### src/rtl/multicycle_controller_if.sv
// Control bundle between the multi-cycle controller and its datapath/memory.
interface multicycle_controller_if;
   logic [5:0] OPCode;
   logic [5:0] FCode;
   logic       Zero;
   logic       mem_ready;
   logic [4:0] AluCtr;
   logic       AluMUX1;
   logic       AluMUX2;
   logic       RegWrite;
   logic       selectReg;
   logic       MemtoReg;
   logic       MemRead;
   logic       MemWrite;
   logic       IorD;
   logic       IRWrite;
   logic       PCWrite;
   logic [1:0] PCSrc;

   modport master (
      input  OPCode, FCode, Zero, mem_ready,
      output AluCtr, AluMUX1, AluMUX2, RegWrite, selectReg, MemtoReg,
             MemRead, MemWrite, IorD, IRWrite, PCWrite, PCSrc
   );

   modport slave (
      output OPCode, FCode, Zero, mem_ready,
      input  AluCtr, AluMUX1, AluMUX2, RegWrite, selectReg, MemtoReg,
             MemRead, MemWrite, IorD, IRWrite, PCWrite, PCSrc
   );
endinterface

### src/rtl/multicycle_controller.sv
// Multi-cycle MIPS control FSM sequencing a shared-memory datapath.
//  state  | meaning
//  FETCH  | read instruction at PC, wait for mem_ready, load IR and PC+4
//  DECODE | latch opcode/funct, J completes here, unsupported -> TRAP
//  EXEC   | ALU operation, branches resolve and complete here
//  MEM    | LW/SW data access at ALU address, wait for mem_ready
//  ALUWB  | write ALU result to rd/rt
//  MEMWB  | write loaded data to rt
//  TRAP   | unsupported instruction, held until reset
module multicycle_controller #(
   parameter int CNT_W = 16
) (
   input  logic                 clk,
   input  logic                 reset,
   multicycle_controller_if.master bus,
   output logic                 retire,
   output logic [CNT_W-1:0]     instr_count,
   output logic                 illegal,
   output logic [2:0]           state
);

   typedef enum logic [2:0] {
      S_FETCH  = 3'd0,
      S_DECODE = 3'd1,
      S_EXEC   = 3'd2,
      S_MEM    = 3'd3,
      S_ALUWB  = 3'd4,
      S_MEMWB  = 3'd5,
      S_TRAP   = 3'd6
   } state_t;

   localparam logic [5:0] OP_RTYPE = 6'b000000;
   localparam logic [5:0] OP_J     = 6'b000010;
   localparam logic [5:0] OP_BEQ   = 6'b000100;
   localparam logic [5:0] OP_BNE   = 6'b000101;
   localparam logic [5:0] OP_LW    = 6'b100011;
   localparam logic [5:0] OP_SW    = 6'b101011;

   state_t           state_q, state_d;
   logic [5:0]       op_q, op_d, fn_q, fn_d;
   logic [CNT_W-1:0] count_q, count_d;
   logic             illegal_q, illegal_d;

   // {supported, alu_ctr}; J is handled outside the table
   function automatic logic [5:0] decode_op(input logic [5:0] op, input logic [5:0] fn);
      logic [5:0] r;
      r = 6'd0;
      case (op)
         OP_RTYPE: begin
            case (fn)
               6'b100000: r = {1'b1, 5'd0};
               6'b100010: r = {1'b1, 5'd1};
               6'b100100: r = {1'b1, 5'd2};
               6'b100101: r = {1'b1, 5'd3};
               6'b000011: r = {1'b1, 5'd4};
               6'b000010: r = {1'b1, 5'd5};
               6'b000000: r = {1'b1, 5'd6};
               6'b000100: r = {1'b1, 5'd7};
               6'b101010: r = {1'b1, 5'd8};
               default:   r = 6'd0;
            endcase
         end
         6'b001000: r = {1'b1, 5'd9};
         6'b001001: r = {1'b1, 5'd10};
         6'b001100: r = {1'b1, 5'd11};
         6'b001101: r = {1'b1, 5'd12};
         6'b001111: r = {1'b1, 5'd13};
         6'b001011: r = {1'b1, 5'd14};
         6'b001010: r = {1'b1, 5'd15};
         OP_BEQ:    r = {1'b1, 5'd16};
         OP_BNE:    r = {1'b1, 5'd17};
         OP_LW:     r = {1'b1, 5'd18};
         OP_SW:     r = {1'b1, 5'd19};
         default:   r = 6'd0;
      endcase
      return r;
   endfunction

   logic [5:0] dec_live, dec_q;
   logic       is_branch_q, is_mem_q, is_shift_q, uses_imm_q;

   assign dec_live    = decode_op(bus.OPCode, bus.FCode);
   assign dec_q       = decode_op(op_q, fn_q);
   assign is_branch_q = (op_q == OP_BEQ) || (op_q == OP_BNE);
   assign is_mem_q    = (op_q == OP_LW) || (op_q == OP_SW);
   assign is_shift_q  = (op_q == OP_RTYPE) &&
                        ((fn_q == 6'b000011) || (fn_q == 6'b000010) || (fn_q == 6'b000000));
   assign uses_imm_q  = (op_q != OP_RTYPE) && !is_branch_q;

   always_ff @(posedge clk) begin
      if (reset) begin
         state_q   <= S_FETCH;
         op_q      <= 6'd0;
         fn_q      <= 6'd0;
         count_q   <= '0;
         illegal_q <= 1'b0;
      end else begin
         state_q   <= state_d;
         op_q      <= op_d;
         fn_q      <= fn_d;
         count_q   <= count_d;
         illegal_q <= illegal_d;
      end
   end

   always_comb begin
      state_d = state_q;
      op_d    = op_q;
      fn_d    = fn_q;
      case (state_q)
         S_FETCH:  if (bus.mem_ready) state_d = S_DECODE;
         S_DECODE: begin
            op_d = bus.OPCode;
            fn_d = bus.FCode;
            if (bus.OPCode == OP_J)  state_d = S_FETCH;
            else if (dec_live[5])    state_d = S_EXEC;
            else                     state_d = S_TRAP;
         end
         S_EXEC: begin
            if (is_branch_q)    state_d = S_FETCH;
            else if (is_mem_q)  state_d = S_MEM;
            else                state_d = S_ALUWB;
         end
         S_MEM:    if (bus.mem_ready) state_d = (op_q == OP_LW) ? S_MEMWB : S_FETCH;
         S_ALUWB,
         S_MEMWB:  state_d = S_FETCH;
         S_TRAP:   state_d = S_TRAP;
         default:  state_d = S_FETCH;
      endcase
      count_d   = count_q + CNT_W'(retire);
      illegal_d = illegal_q | (state_d == S_TRAP);
   end

   // Reset masks every strobe so a pending memory access is dropped at once
   always_comb begin
      bus.AluCtr    = 5'd0;
      bus.AluMUX1   = 1'b0;
      bus.AluMUX2   = 1'b0;
      bus.RegWrite  = 1'b0;
      bus.selectReg = 1'b0;
      bus.MemtoReg  = 1'b0;
      bus.MemRead   = 1'b0;
      bus.MemWrite  = 1'b0;
      bus.IorD      = 1'b0;
      bus.IRWrite   = 1'b0;
      bus.PCWrite   = 1'b0;
      bus.PCSrc     = 2'b00;
      retire        = 1'b0;
      if (!reset) begin
         case (state_q)
            S_FETCH: begin
               bus.MemRead = 1'b1;
               if (bus.mem_ready) begin
                  bus.IRWrite = 1'b1;
                  bus.PCWrite = 1'b1;
               end
            end
            S_DECODE: begin
               if (bus.OPCode == OP_J) begin
                  bus.PCWrite = 1'b1;
                  bus.PCSrc   = 2'b10;
                  retire      = 1'b1;
               end
            end
            S_EXEC: begin
               bus.AluCtr  = dec_q[4:0];
               bus.AluMUX1 = is_shift_q;
               bus.AluMUX2 = uses_imm_q;
               if (is_branch_q) begin
                  bus.PCWrite = (op_q == OP_BEQ) ? bus.Zero : !bus.Zero;
                  bus.PCSrc   = 2'b01;
                  retire      = 1'b1;
               end
            end
            S_MEM: begin
               bus.IorD     = 1'b1;
               bus.AluCtr   = dec_q[4:0];
               bus.AluMUX2  = uses_imm_q;
               bus.MemRead  = (op_q == OP_LW);
               bus.MemWrite = (op_q == OP_SW);
               retire       = bus.mem_ready && (op_q == OP_SW);
            end
            S_ALUWB: begin
               bus.RegWrite  = 1'b1;
               bus.selectReg = (op_q == OP_RTYPE);
               retire        = 1'b1;
            end
            S_MEMWB: begin
               bus.RegWrite = 1'b1;
               bus.MemtoReg = 1'b1;
               retire       = 1'b1;
            end
            default: ;
         endcase
      end
   end

   assign instr_count = count_q;
   assign illegal     = illegal_q;
   assign state       = state_q;

endmodule

### src/flat_wrapper.sv
// flat-port wrapper written by rule: the top's interface ports become plain ports
module multicycle_controller_flat 
#(
   parameter int CNT_W = 16
)
  (clk, reset, retire, instr_count, illegal, state, bus_OPCode, bus_FCode, bus_Zero, bus_mem_ready, bus_AluCtr, bus_AluMUX1, bus_AluMUX2, bus_RegWrite, bus_selectReg, bus_MemtoReg, bus_MemRead, bus_MemWrite, bus_IorD, bus_IRWrite, bus_PCWrite, bus_PCSrc);
  multicycle_controller_if bus_i ();
  input  logic clk;
  input  logic reset;
  output logic retire;
  output logic [CNT_W-1:0] instr_count;
  output logic illegal;
  output logic [2:0] state;
  input wire logic [$bits(bus_i.OPCode)-1:0] bus_OPCode;
  input wire logic [$bits(bus_i.FCode)-1:0] bus_FCode;
  input wire logic [$bits(bus_i.Zero)-1:0] bus_Zero;
  input wire logic [$bits(bus_i.mem_ready)-1:0] bus_mem_ready;
  output wire logic [$bits(bus_i.AluCtr)-1:0] bus_AluCtr;
  output wire logic [$bits(bus_i.AluMUX1)-1:0] bus_AluMUX1;
  output wire logic [$bits(bus_i.AluMUX2)-1:0] bus_AluMUX2;
  output wire logic [$bits(bus_i.RegWrite)-1:0] bus_RegWrite;
  output wire logic [$bits(bus_i.selectReg)-1:0] bus_selectReg;
  output wire logic [$bits(bus_i.MemtoReg)-1:0] bus_MemtoReg;
  output wire logic [$bits(bus_i.MemRead)-1:0] bus_MemRead;
  output wire logic [$bits(bus_i.MemWrite)-1:0] bus_MemWrite;
  output wire logic [$bits(bus_i.IorD)-1:0] bus_IorD;
  output wire logic [$bits(bus_i.IRWrite)-1:0] bus_IRWrite;
  output wire logic [$bits(bus_i.PCWrite)-1:0] bus_PCWrite;
  output wire logic [$bits(bus_i.PCSrc)-1:0] bus_PCSrc;
  assign bus_i.OPCode = bus_OPCode;
  assign bus_i.FCode = bus_FCode;
  assign bus_i.Zero = bus_Zero;
  assign bus_i.mem_ready = bus_mem_ready;
  assign bus_AluCtr = bus_i.AluCtr;
  assign bus_AluMUX1 = bus_i.AluMUX1;
  assign bus_AluMUX2 = bus_i.AluMUX2;
  assign bus_RegWrite = bus_i.RegWrite;
  assign bus_selectReg = bus_i.selectReg;
  assign bus_MemtoReg = bus_i.MemtoReg;
  assign bus_MemRead = bus_i.MemRead;
  assign bus_MemWrite = bus_i.MemWrite;
  assign bus_IorD = bus_i.IorD;
  assign bus_IRWrite = bus_i.IRWrite;
  assign bus_PCWrite = bus_i.PCWrite;
  assign bus_PCSrc = bus_i.PCSrc;
  multicycle_controller #(.CNT_W(CNT_W)) u_core (.clk(clk), .reset(reset), .bus(bus_i), .retire(retire), .instr_count(instr_count), .illegal(illegal), .state(state));
endmodule
### config.mk
export PLATFORM = ihp-sg13g2
export DESIGN_NAME = multicycle_controller_flat
export DESIGN_NICKNAME = d
export VERILOG_FILES = /design/src/rtl/multicycle_controller_if.sv /design/src/rtl/multicycle_controller.sv /design/src/flat_wrapper.sv
export SDC_FILE = /design/constraint.sdc
export NUM_CORES = 1
export LEC_CHECK = 0
export ABC_AREA = 1
export BUFFER_PORTS_ARGS = -buffer_cell sg13g2_buf_2
export CAP_MARGIN = 25
export CORE_ASPECT_RATIO = 1.4
export CORE_MARGIN = 25
export CORE_UTILIZATION = 42
export DETAILED_ROUTE_END_ITERATION = 10
export PLACE_DENSITY = 0.65
export SETUP_SLACK_MARGIN = 0.05
export SLEW_MARGIN = 15
export SYNTH_ARGS = -nofsm -noshare
export SYNTH_HDL_FRONTEND = slang
export SYNTH_SLANG_ARGS = --single-unit
### constraint.sdc
create_clock -name clk -period 2.8 [get_ports clk]
set_input_delay 0.42 -clock clk [delete_from_list [all_inputs] [get_ports clk]]
set_output_delay 0.42 -clock clk [all_outputs]
set_load 0.05 [all_outputs]
==> run metrics, run 1 <==
DRT Pass-1 Iters=4; Num CTS Buffers=9; RSZ-0062 raised after global routing=no; min Tclk post-route=2.16 ns; required time of the critical path=2.90 ns; Final Setup Violations=0; Metal2 GRT Util=15.8%; slowest stage delay, CP=0.28 ns; vias in the first global route=1867; CP max FO=7; antenna violations before repair=0; Max-slew headroom=83.9%; Hold Fails Final Rpt=0; ys flop type=dfrbpq_1; CTS tree=done; Die ar.=20200 um^2; period utilization=77.1%; most frequent CP cell=nor3_2; n_diodes=0; min-delay worst type=reg2reg; Detailed Route WL=7890 um; Buffers & Inverters on Critical Path=2; Final Util=54.0%; final setup margin=0.642 ns; Detail Route Antenna Nets=0; port bufs=53; GRT Max-Usage Layer=Metal2; area grow syn2layout=24.3%; cell area after synthesis=3530 um^2; pins over their fanout limit=0; register area share after synthesis=44.4%; Worst Setup SP=u_core.state[1]$_SDFF_PP0_; post-synthesis register bit count=32; CTS clk-pin slew, worst paths=0.04 ns; Max Fclk=463 MHz; Die Ht=158 um; # IOs=54; clk_skew=0.00491 ns; Worst Setup End Kind=flop; H-tree levels=3; maxcap violations=0; vias per cell=5.35; max-slew violation count=0; Synth Instances=266; Setup Fix Bufs, Post-CTS=0; GRT Overall Usage=5.56%; Power Density=231 nW/um^2; crit start category=flop; Reg-to-Reg End=u_core.instr_count[15]$_SDFF_PP0_; Yosys warnings=1; Skew-Pair Late Insertion Delay=0.22 ns; status=finished clean; leakage power=244 nW; Sink Count=32; Routed WL per cell=21.8 um; remaining routing DRC violations=0; IR drop worst, VDD=4.64 mV; first-pass GRT wire length=12200 um; worst-case clock buffer depth=2; CP max-delay cell=dfrbpq_1; grt Metal3 use=7.15%; R2R cell count=15; Placeable Area=8130 um^2; WS Path Type=reg2reg; Tapcells=0; pre-CTS WS=0.432 ns; vias=1935; syn avg cell area=13.3 um^2; Critical Path AT=2.26 ns; worst slew pin tran=0.403 ns; Setup crit end=u_core.instr_count[15]$_SDFF_PP0_; Starting Density=43.4%; grt total ovfl=0; cts repair resizes=0; die width=127 um; R2R Setup Slk=0.64 ns; setup tns final=0 ns; Final HPWL DP=6650 um; nets=380; Critical Path, Cell by Cell=inv_4 -> nor3_2 -> inv_1 -> nor2_2 -> nand2_2 -> nand2_2 -> nand4_1 -> nor3_2 -> nand4_1 -> nor3_2 -> nand3_1 -> nor3_2 -> nand2_2 -> nand2b_2 -> nor2b_2; largest net degree at the start of global routing=9; r2r startpoint=u_core.state[1]$_SDFF_PP0_; Placer Congestion=0.494; Iter 0 DRT Violations=131; Distinct cells, synth=28; fraction of layout cells with a size suffix above 1=24.0%; PnR Total Power=1.01 mW; Metal4 usage in global routing=0.179%; cell family with most CP delay=simple AND/OR/NAND/NOR gates; CP Depth=15; Placement Rows=28; Hold Buf Count CTS=0; WHS=0.300 ns; root buf cell=buf_4
flip-flops by register name (all words and copies together), names as in the netlist:
register,cells
u_core.instr_count,16
u_core.fn_q,6
u_core.op_q,6
u_core.state,3
u_core.illegal,1
worst register-to-register path: stages, from the launching register on:
cell	delay, ns
dfrbpq_1	0.28
inv_4	0.06
nor3_2	0.08
inv_1	0.13
nor2_2	0.09
nand2_2	0.09
nand2_2	0.07
nand4_1	0.17
nor3_2	0.15
nand4_1	0.22
nor3_2	0.16
nand3_1	0.17
nor3_2	0.17
nand2_2	0.08
nand2b_2	0.04
nor2b_2	0.09
worst min-delay path by stage:
stage / endpoint / from / slack [ns] / depth (start not counted)
4_1_cts: u_core.illegal$_SDFF_PP0_ / u_core.illegal$_SDFF_PP0_ / 0.30 / 2
3_5_place_dp: u_core.illegal$_SDFF_PP0_ / u_core.illegal$_SDFF_PP0_ / 0.28 / 2
2_1_floorplan: u_core.fn_q[5]$_SDFFE_PP0P_ / u_core.fn_q[5]$_SDFFE_PP0P_ / 0.29 / 2
3_3_place_gp: u_core.illegal$_SDFF_PP0_ / u_core.illegal$_SDFF_PP0_ / 0.30 / 2
5_1_grt: u_core.illegal$_SDFF_PP0_ / u_core.illegal$_SDFF_PP0_ / 0.32 / 2
6_report: u_core.illegal$_SDFF_PP0_ / u_core.illegal$_SDFF_PP0_ / 0.30 / 2
synth_stat cells, types with 5 or more instances:
cell type	count	area share [%]
nor3_2	5	2.3
inv_2	5	1.0
nor2_1	37	7.6
nor2_2	6	1.9
nand2_1	22	4.5
buf_1	5	1.0
nor3_1	25	6.4
inv_1	42	6.5
nand3_1	14	3.6
nand2_2	6	1.9
nand4_1	6	1.9
dfrbpq_1	32	44
o21ai_1	18	4.6
a21oi_1	23	5.9
where the power goes:
| part | internal, mW | switching (mW) |
|---|---|---|
| clock network | 0.117 | 0.101 |
| logic | 0.0406 | 0.0948 |
| registers | 0.644 | 0.0146 |
| total | 0.802 | 0.210 |
cell usage in the layout (no fill, tap or decap), types with 2 or more instances in the layout:
master,count
dfrbpq_1,32
inv_2,5
nand3_1,14
nor2b_1,2
nor2_2,6
o21ai_1,18
nand2_2,6
buf_1,8
buf_4,9
nor3_2,5
nor2_1,37
tiehi,32
a21oi_1,23
inv_1,42
buf_2,53
nor4_1,4
nand4_1,6
nand2_1,22
nand2b_1,2
a221oi_1,2
nor3_1,25
kinds of logic (layout without fill, tap and decap cells):
kind of cell	count (synthesis)	after routing	synth area share [%]
AO/OA/AOI/OAI	45	45	12.0
XOR/XNOR	1	1	0.412
buffers and inverters	53	118	8.85
flip-flops	32	32	44.4
other	1	32	0.206
AND/OR/NAND/NOR	134	134	34.1
final cells by class:
type,instances,area [um^2]
clock buffers,9,131
inverters,48,276
tie cells,32,232
repair buffers,61,539
flip-flops and latches,32,1570
fillers,517,3740
multi-input cells,180,1640
stage by stage:
stage	instance area [um^2]	std cells
after floorplan	3750	297
after global placement	4250	353
after detailed placement	4250	353
after CTS	4390	362
after global routing	4390	362
final	4390	362
routing by layer:
metal   up-vias  wire length, um  part of all wire [%]
Metal4        0              170                   2.2
Metal1     1067                -                     -
Metal3       46             2760                    35
Metal5        -                0                     0
Metal2      822             4970                    63
No activity file was read; power rests on OpenSTA's default activity.
==> run 2: changes to the inputs <==
--- a/config.mk
+++ b/config.mk
@@ -12,7 +12,7 @@
 export CORE_MARGIN = 25
 export CORE_UTILIZATION = 42
 export DETAILED_ROUTE_END_ITERATION = 10
-export PLACE_DENSITY = 0.65
+export PLACE_DENSITY = 0.68
 export SETUP_SLACK_MARGIN = 0.05
 export SLEW_MARGIN = 15
 export SYNTH_ARGS = -nofsm -noshare
==> constraint.sdc (replaced) <==
create_clock -name clk -period 1.8 [get_ports clk]
set_input_delay 0.27 -clock clk [delete_from_list [all_inputs] [get_ports clk]]
set_output_delay 0.27 -clock clk [all_outputs]
set_load 0.05 [all_outputs]
==> run 2 against run 1 <==
Effect of this change:
- final area rose by 14%
- critical endpoint unchanged
- power is 66% higher
- largest cell class unchanged
- critical path type unchanged
- fmax up 20%
- clock-buffer cell count rose by 7
- worst setup slack worse by 0.64 ns
==> run metrics, run 2 (synthesis results as in run 1) <==
CP max FO=4 (-3); max reg flops=16 (unchanged); Max Fclk=556 MHz (+20%); Hold Fails Final Rpt=0 (unchanged); Hold Crit Depth=3 (+1); most frequent cells in the layout=buf_1 (73), buf_2 (56), inv_1 (38); Iter 0 DRT Violations=169 (+29%); Die Ht=158 um (unchanged); die width=127 um (unchanged); # IOs=54 (unchanged); nets=442 (+16%); status=finished clean; crit start category=flop; first-pass GRT wire length=13000 um (+7.0%); final setup margin=0.00154 ns (-0.640 ns); maxcap violations=0 (unchanged); vias=2149 (+11%); H-tree levels=3 (unchanged); antenna violations before repair=0 (unchanged); IR drop worst, VDD=5.03 mV (+8.5%); Placement Rows=28 (unchanged); period utilization=99.9% (+23 points); RSZ-0062 raised after global routing=yes; Max-slew headroom=91.8% (+7.9 points); Tapcells=0 (unchanged); pins over their fanout limit=0 (unchanged); WHS=0.261 ns (-0.0394 ns); remaining routing DRC violations=0 (unchanged); CP max-delay cell=dfrbpq_2; Buffers & Inverters on Critical Path=1 (-1); CTS tree=done; cell family with most CP delay=simple AND/OR/NAND/NOR gates; leakage power=214 nW (-12%); GRT Overall Usage=5.81% (+0.24 points); largest net degree at the start of global routing=9 (unchanged); min Tclk post-route=1.80 ns (-0.360 ns); vias per cell=4.99 (-6.7%); commonest non-fill, non-tap cell in the layout=buf_1; grt total ovfl=0 (unchanged); Detailed Route WL=8210 um (+4.0%); Num CTS Buffers=9 (unchanged); max-slew violation count=0 (unchanged); fraction of layout cells with a size suffix above 1=26.2% (+2.2 points); pre-CTS WS=-0.224 ns (-0.656 ns); PnR Total Power=1.68 mW (+66%); clk_skew=0.00646 ns (+0.00155 ns); vias in the first global route=2149 (+15%); DRT Pass-1 Iters=4 (unchanged); required time of the critical path=1.90 ns (-1.00 ns); most frequent CP cell=nand2_2; worst-case clock buffer depth=2 (unchanged); R2R cell count=16 (+1); min-delay worst type=in2reg; Skew-Pair Late Insertion Delay=0.22 ns (about the same); n_diodes=0 (unchanged); root buf cell=buf_4; worst hold path endpoint=u_core.fn_q[0]$_SDFFE_PP0P_; r2r startpoint=u_core.op_q[5]$_SDFFE_PP0P_; Starting Density=43.4% (unchanged); Final HPWL DP=6720 um (+1.1%); Placeable Area=8130 um^2 (unchanged); Critical Path AT=1.90 ns (-0.36 ns); Metal3 routed WL=2990 um (+8.6%); slowest stage delay, CP=0.20 ns (-0.08 ns); R2R Setup Slk=0.002 ns (-0.64 ns); WS Path Type=reg2reg; Worst Setup End Kind=flop; area grow syn2layout=41.3%; port bufs=53 (unchanged); Metal4 WL=263 um (+55%); Final Setup Violations=0 (unchanged); min-delay src=bus_FCode[0]; Routed WL per cell=19.0 um (-13%); Detail Route Antenna Nets=0 (unchanged); Die ar.=20200 um^2 (unchanged); Reg-to-Reg End=u_core.instr_count[15]$_SDFF_PP0_; Critical Path, Cell by Cell=nor2_2 -> nand2_2 -> inv_2 -> nand3_1 -> nand2_2 -> nand2_2 -> nand2_2 -> nand4_1 -> nor3_2 -> nand4_1 -> nor3_2 -> nand3_1 -> nor3_2 -> nand2_2 -> nand2b_2 -> nor2b_2; worst slew pin tran=0.205 ns (-0.197 ns); Placer Congestion=0.537 (+8.7%); Power Density=337 nW/um^2 (+46%); CTS clk-pin slew, worst paths=0.04 ns (about the same); wl on Metal2=4950 um (-0.32%); Sink Count=32 (unchanged)
-- run 2: worst reg2reg max path: stages, from the launching register on --
cell and delay [ns]:
dfrbpq_2 0.20, nor2_2 0.08, nand2_2 0.06, inv_2 0.04
nand3_1 0.10, nand2_2 0.06, nand2_2 0.07, nand2_2 0.05
nand4_1 0.13, nor3_2 0.11, nand4_1 0.17, nor3_2 0.12
nand3_1 0.14, nor3_2 0.16, nand2_2 0.08, nand2b_2 0.03
nor2b_2 0.09
-- run 2: layer usage --
metal | GRT usage (%) | share of wire [%]
Metal2 | 16.5 | 60
Metal3 | 7.62 | 36
Metal5 | 0 | 0
Metal4 | 0 | 3.2
-- run 2: worst max-delay path by stage --
| stage | from | to | slack, ns | depth (start not counted) |
|---|---|---|---|---|
| 2_1_floorplan | u_core.state[2]$_SDFF_PP0_ | u_core.instr_count[15]$_SDFF_PP0_ | -0.28 | 15 |
| 3_3_place_gp | bus_OPCode[5] | u_core.instr_count[15]$_SDFF_PP0_ | -0.14 | 16 |
| 3_5_place_dp | bus_OPCode[5] | u_core.instr_count[15]$_SDFF_PP0_ | -0.22 | 16 |
| 4_1_cts | u_core.op_q[5]$_SDFFE_PP0P_ | u_core.instr_count[15]$_SDFF_PP0_ | -0.03 | 16 |
| 5_1_grt | u_core.op_q[5]$_SDFFE_PP0P_ | u_core.instr_count[15]$_SDFF_PP0_ | -0.14 | 16 |
| 6_report | u_core.op_q[5]$_SDFFE_PP0P_ | u_core.instr_count[15]$_SDFF_PP0_ | 0.002 | 16 |
-- run 2: final cells by class --
cell class,count,area (um^2)
clock buffer,16,181
fill,485,3150
inverter,48,287
multi-input combinational,180,1700
sequential,32,1580
tie,32,232
timing repair buffer,123,1000
-- run 2: through the flow --
stage | cells | utilization [%] | instance area [um^2] | setup TNS, ns
floorplan | 297 | - | 3780 | -0.841
finish | 431 | 61.3 | 4980 | 0
detailed placement | 401 | 57.0 | 4630 | -0.733
global placement | 401 | 57.0 | 4630 | -0.432
global route | 431 | 61.3 | 4980 | -0.509
CTS | 430 | 60.9 | 4950 | -0.0264
-- run 2: report_power, final --
group	internal, mW	switching [mW]	total, mW
clock network	0.226	0.183	0.409
logic	0.0868	0.159	0.246
registers	1.00	0.0173	1.02
total	1.32	0.359	1.68
-- run 2: repair_timing --
action	CTS	global route
pin swaps	4	3
setup buffers	13	6
hold buffers	0	0
setup endpoints to repair	4	13
gates cloned	0	0
resized for setup	11	7
==> run 3: changes to the inputs <==
--- a/config.mk
+++ b/config.mk
@@ -7,12 +7,11 @@
 export LEC_CHECK = 0
 export ABC_AREA = 1
 export BUFFER_PORTS_ARGS = -buffer_cell sg13g2_buf_2
-export CAP_MARGIN = 25
+export CAP_MARGIN = 20
 export CORE_ASPECT_RATIO = 1.4
-export CORE_MARGIN = 25
-export CORE_UTILIZATION = 42
+export CORE_UTILIZATION = 49
 export DETAILED_ROUTE_END_ITERATION = 10
-export PLACE_DENSITY = 0.68
+export PLACE_DENSITY = 0.78
 export SETUP_SLACK_MARGIN = 0.05
 export SLEW_MARGIN = 15
 export SYNTH_ARGS = -nofsm -noshare
==> run 3 against run 2 <==
Effect of this change:
- the run now ends with negative setup slack unresolved
- critical path depth unchanged
- worst hold slack better by 0.0089 ns
- final area up 0.22%
- flip-flop and latch count unchanged
- non-clock buffer count down 5
- combinational power up 2%
- first-iteration DRC count down 16%
- power down 0.31%
==> run metrics, run 3 (synthesis results as in run 1) <==
root buf cell=buf_4; Detail Route Antenna Nets=0 (unchanged); RSZ-0062 raised after global routing=yes; dpl cell area=4570 um^2 (-1.4%); Starting Density=50.5% (+7.1 points); WS Path Type=reg2reg; post-route cell area=4990 um^2 (+0.22%); Routed WL per cell=18.0 um (-5.5%); Detailed Route WL=7660 um (-6.6%); Tapcells=0 (unchanged); vias in the first global route=2159 (+0.47%); leakage power=148 nW (-31%); Hold Fails Final Rpt=0 (unchanged); period utilization=107% (+6.8 points); DRT Pass-1 Iters=4 (unchanged); first-pass GRT wire length=12600 um (-3.4%); worst-case clock buffer depth=2 (unchanged); Sink Count=32 (unchanged); slowest stage delay, CP=0.20 ns (about the same); Num CTS Buffers=9 (unchanged); remaining routing DRC violations=0 (unchanged); # IOs=54 (unchanged); CTS clk-pin slew, worst paths=0.04 ns (about the same); WHS=0.270 ns (+0.00891 ns); Max-slew headroom=91.5% (-0.31 points); Final Non-Filler Cells=426 (-1.2%); Iter 0 DRT Violations=142 (-16%); Final Util=71.5% (+10 points); fillers=358 (-26%); Buffers & Inverters on Critical Path=1 (unchanged); fraction of layout cells with a size suffix above 1=27.2% (+1.0 points); setup tns final=-0.371 ns (-0.371 ns); antenna violations before repair=0 (unchanged); CP max FO=4 (unchanged); Final HPWL DP=6200 um (-7.8%); Placement Rows=26 (-7.1%); Placer Congestion=0.503 (-6.3%); status=finished, violations left; Power Density=335 nW/um^2 (-0.53%); Max Fclk=521 MHz (-6.4%); wl on Metal2=4800 um (-3.1%); final setup margin=-0.121 ns (-0.122 ns); required time of the critical path=1.90 ns (about the same); pre-CTS WS=-0.171 ns (+0.0532 ns); Metal3 routed WL=2670 um (-11%); IR drop worst, VDD=5.20 mV (+3.3%); min-delay worst type=in2reg; maxcap violations=0 (unchanged); cell family with most CP delay=simple AND/OR/NAND/NOR gates; clk_skew=0.00572 ns (-0.000737 ns); Die ar.=14400 um^2 (-28%); grt total ovfl=0 (unchanged); Worst Setup End Kind=flop; Skew-Pair Late Insertion Delay=0.22 ns (about the same); Die Ht=135 um (-15%); CP max-delay cell=dfrbpq_2; worst slew pin tran=0.213 ns (+0.00780 ns); H-tree levels=3 (unchanged); CTS tree=done; n_diodes=0 (unchanged); Critical Path, Cell by Cell=nor2_2 -> nand2_2 -> inv_2 -> nand3_1 -> nand2_2 -> nand2_2 -> nand2_2 -> nand4_1 -> nor3_2 -> nand4_1 -> nor3_2 -> nand3_1 -> nor3_2 -> nand2_2 -> nand2b_2 -> nor2b_2; vias per cell=4.96 (-0.47%); most frequent CP cell=nand2_2; max-slew violation count=0 (unchanged); Critical Path AT=2.02 ns (+0.12 ns); min Tclk post-route=1.92 ns (+0.122 ns); Final Setup Violations=5 (+5); max reg flops=16 (unchanged); die width=107 um (-16%); vias=2114 (-1.6%); GRT Overall Usage=7.97% (+2.2 points); failing checks=negative setup slack; largest net degree at the start of global routing=9 (unchanged); Metal4 WL=196 um (-25%); Cells after DPL=392 (-2.2%); PnR Total Power=1.67 mW (-0.31%); pins over their fanout limit=0 (unchanged); port bufs=53 (unchanged); crit start category=flop; commonest non-fill, non-tap cell in the layout=buf_1; Placeable Area=6980 um^2 (-14%); area grow syn2layout=41.6%; nets=437 (-1.1%); most frequent cells in the layout=buf_1 (69), buf_2 (53), inv_1 (39)
-- run 3: cell types whose count changed in the layout (fill, tap and decap cells not counted), moves of 2 or more --
cell,previous run,this run
nor2_2,10,12
nor2_1,33,31
buf_2,56,53
buf_8,0,2
buf_1,73,69
-- run 3: area by class of cell --
cell class	instances	area [um^2]	area share, %
sequential	32	1580	31.6
timing repair buffer	118	992	19.9
inverter	48	285	5.70
clock buffer	16	181	3.63
multi-input combinational	180	1720	34.5
tie	32	232	4.65
-- run 3: power breakdown --
group / total [mW] / internal, mW / switching (mW)
combinational: 0.251 / 0.0906 / 0.160
sequential: 1.02 / 1.01 / 0.0195
clock: 0.396 / 0.226 / 0.170
total: 1.67 / 1.32 / 0.350
-- run 3: worst register-to-register path: cells and delay by family, from the launching register on --
kind	cells	stage delay, ns
buffers and inverters	1	0.04
flip-flops	1	0.20
AND/OR/NAND/NOR	15	1.55
-- run 3: metal layers --
metal	track usage, %	share of wire [%]	vias to the layer above
Metal3	10.4	35	43
Metal5	0	0	-
Metal1	-	-	1189
Metal2	23.0	63	882
Metal4	0	2.6	0
-- run 3: repair_timing --
item	CTS	global route
setup buffers	34	12
resized for setup	9	17
setup endpoints to repair	5	17
pin swaps	4	16
hold buffers	0	0
-- run 3: final timing paths --
path                                                  start                                 to  slack, ns  cells after the start
worst max-delay path            u_core.op_q[4]$_SDFFE_PP0P_  u_core.instr_count[15]$_SDFF_PP0_      -0.12                     16
worst min register to register    u_core.illegal$_SDFF_PP0_          u_core.illegal$_SDFF_PP0_       0.31                      2
worst max register to register  u_core.op_q[4]$_SDFFE_PP0P_  u_core.instr_count[15]$_SDFF_PP0_      -0.12                     16
worst min-delay path                           bus_FCode[0]        u_core.fn_q[0]$_SDFFE_PP0P_       0.27                      3
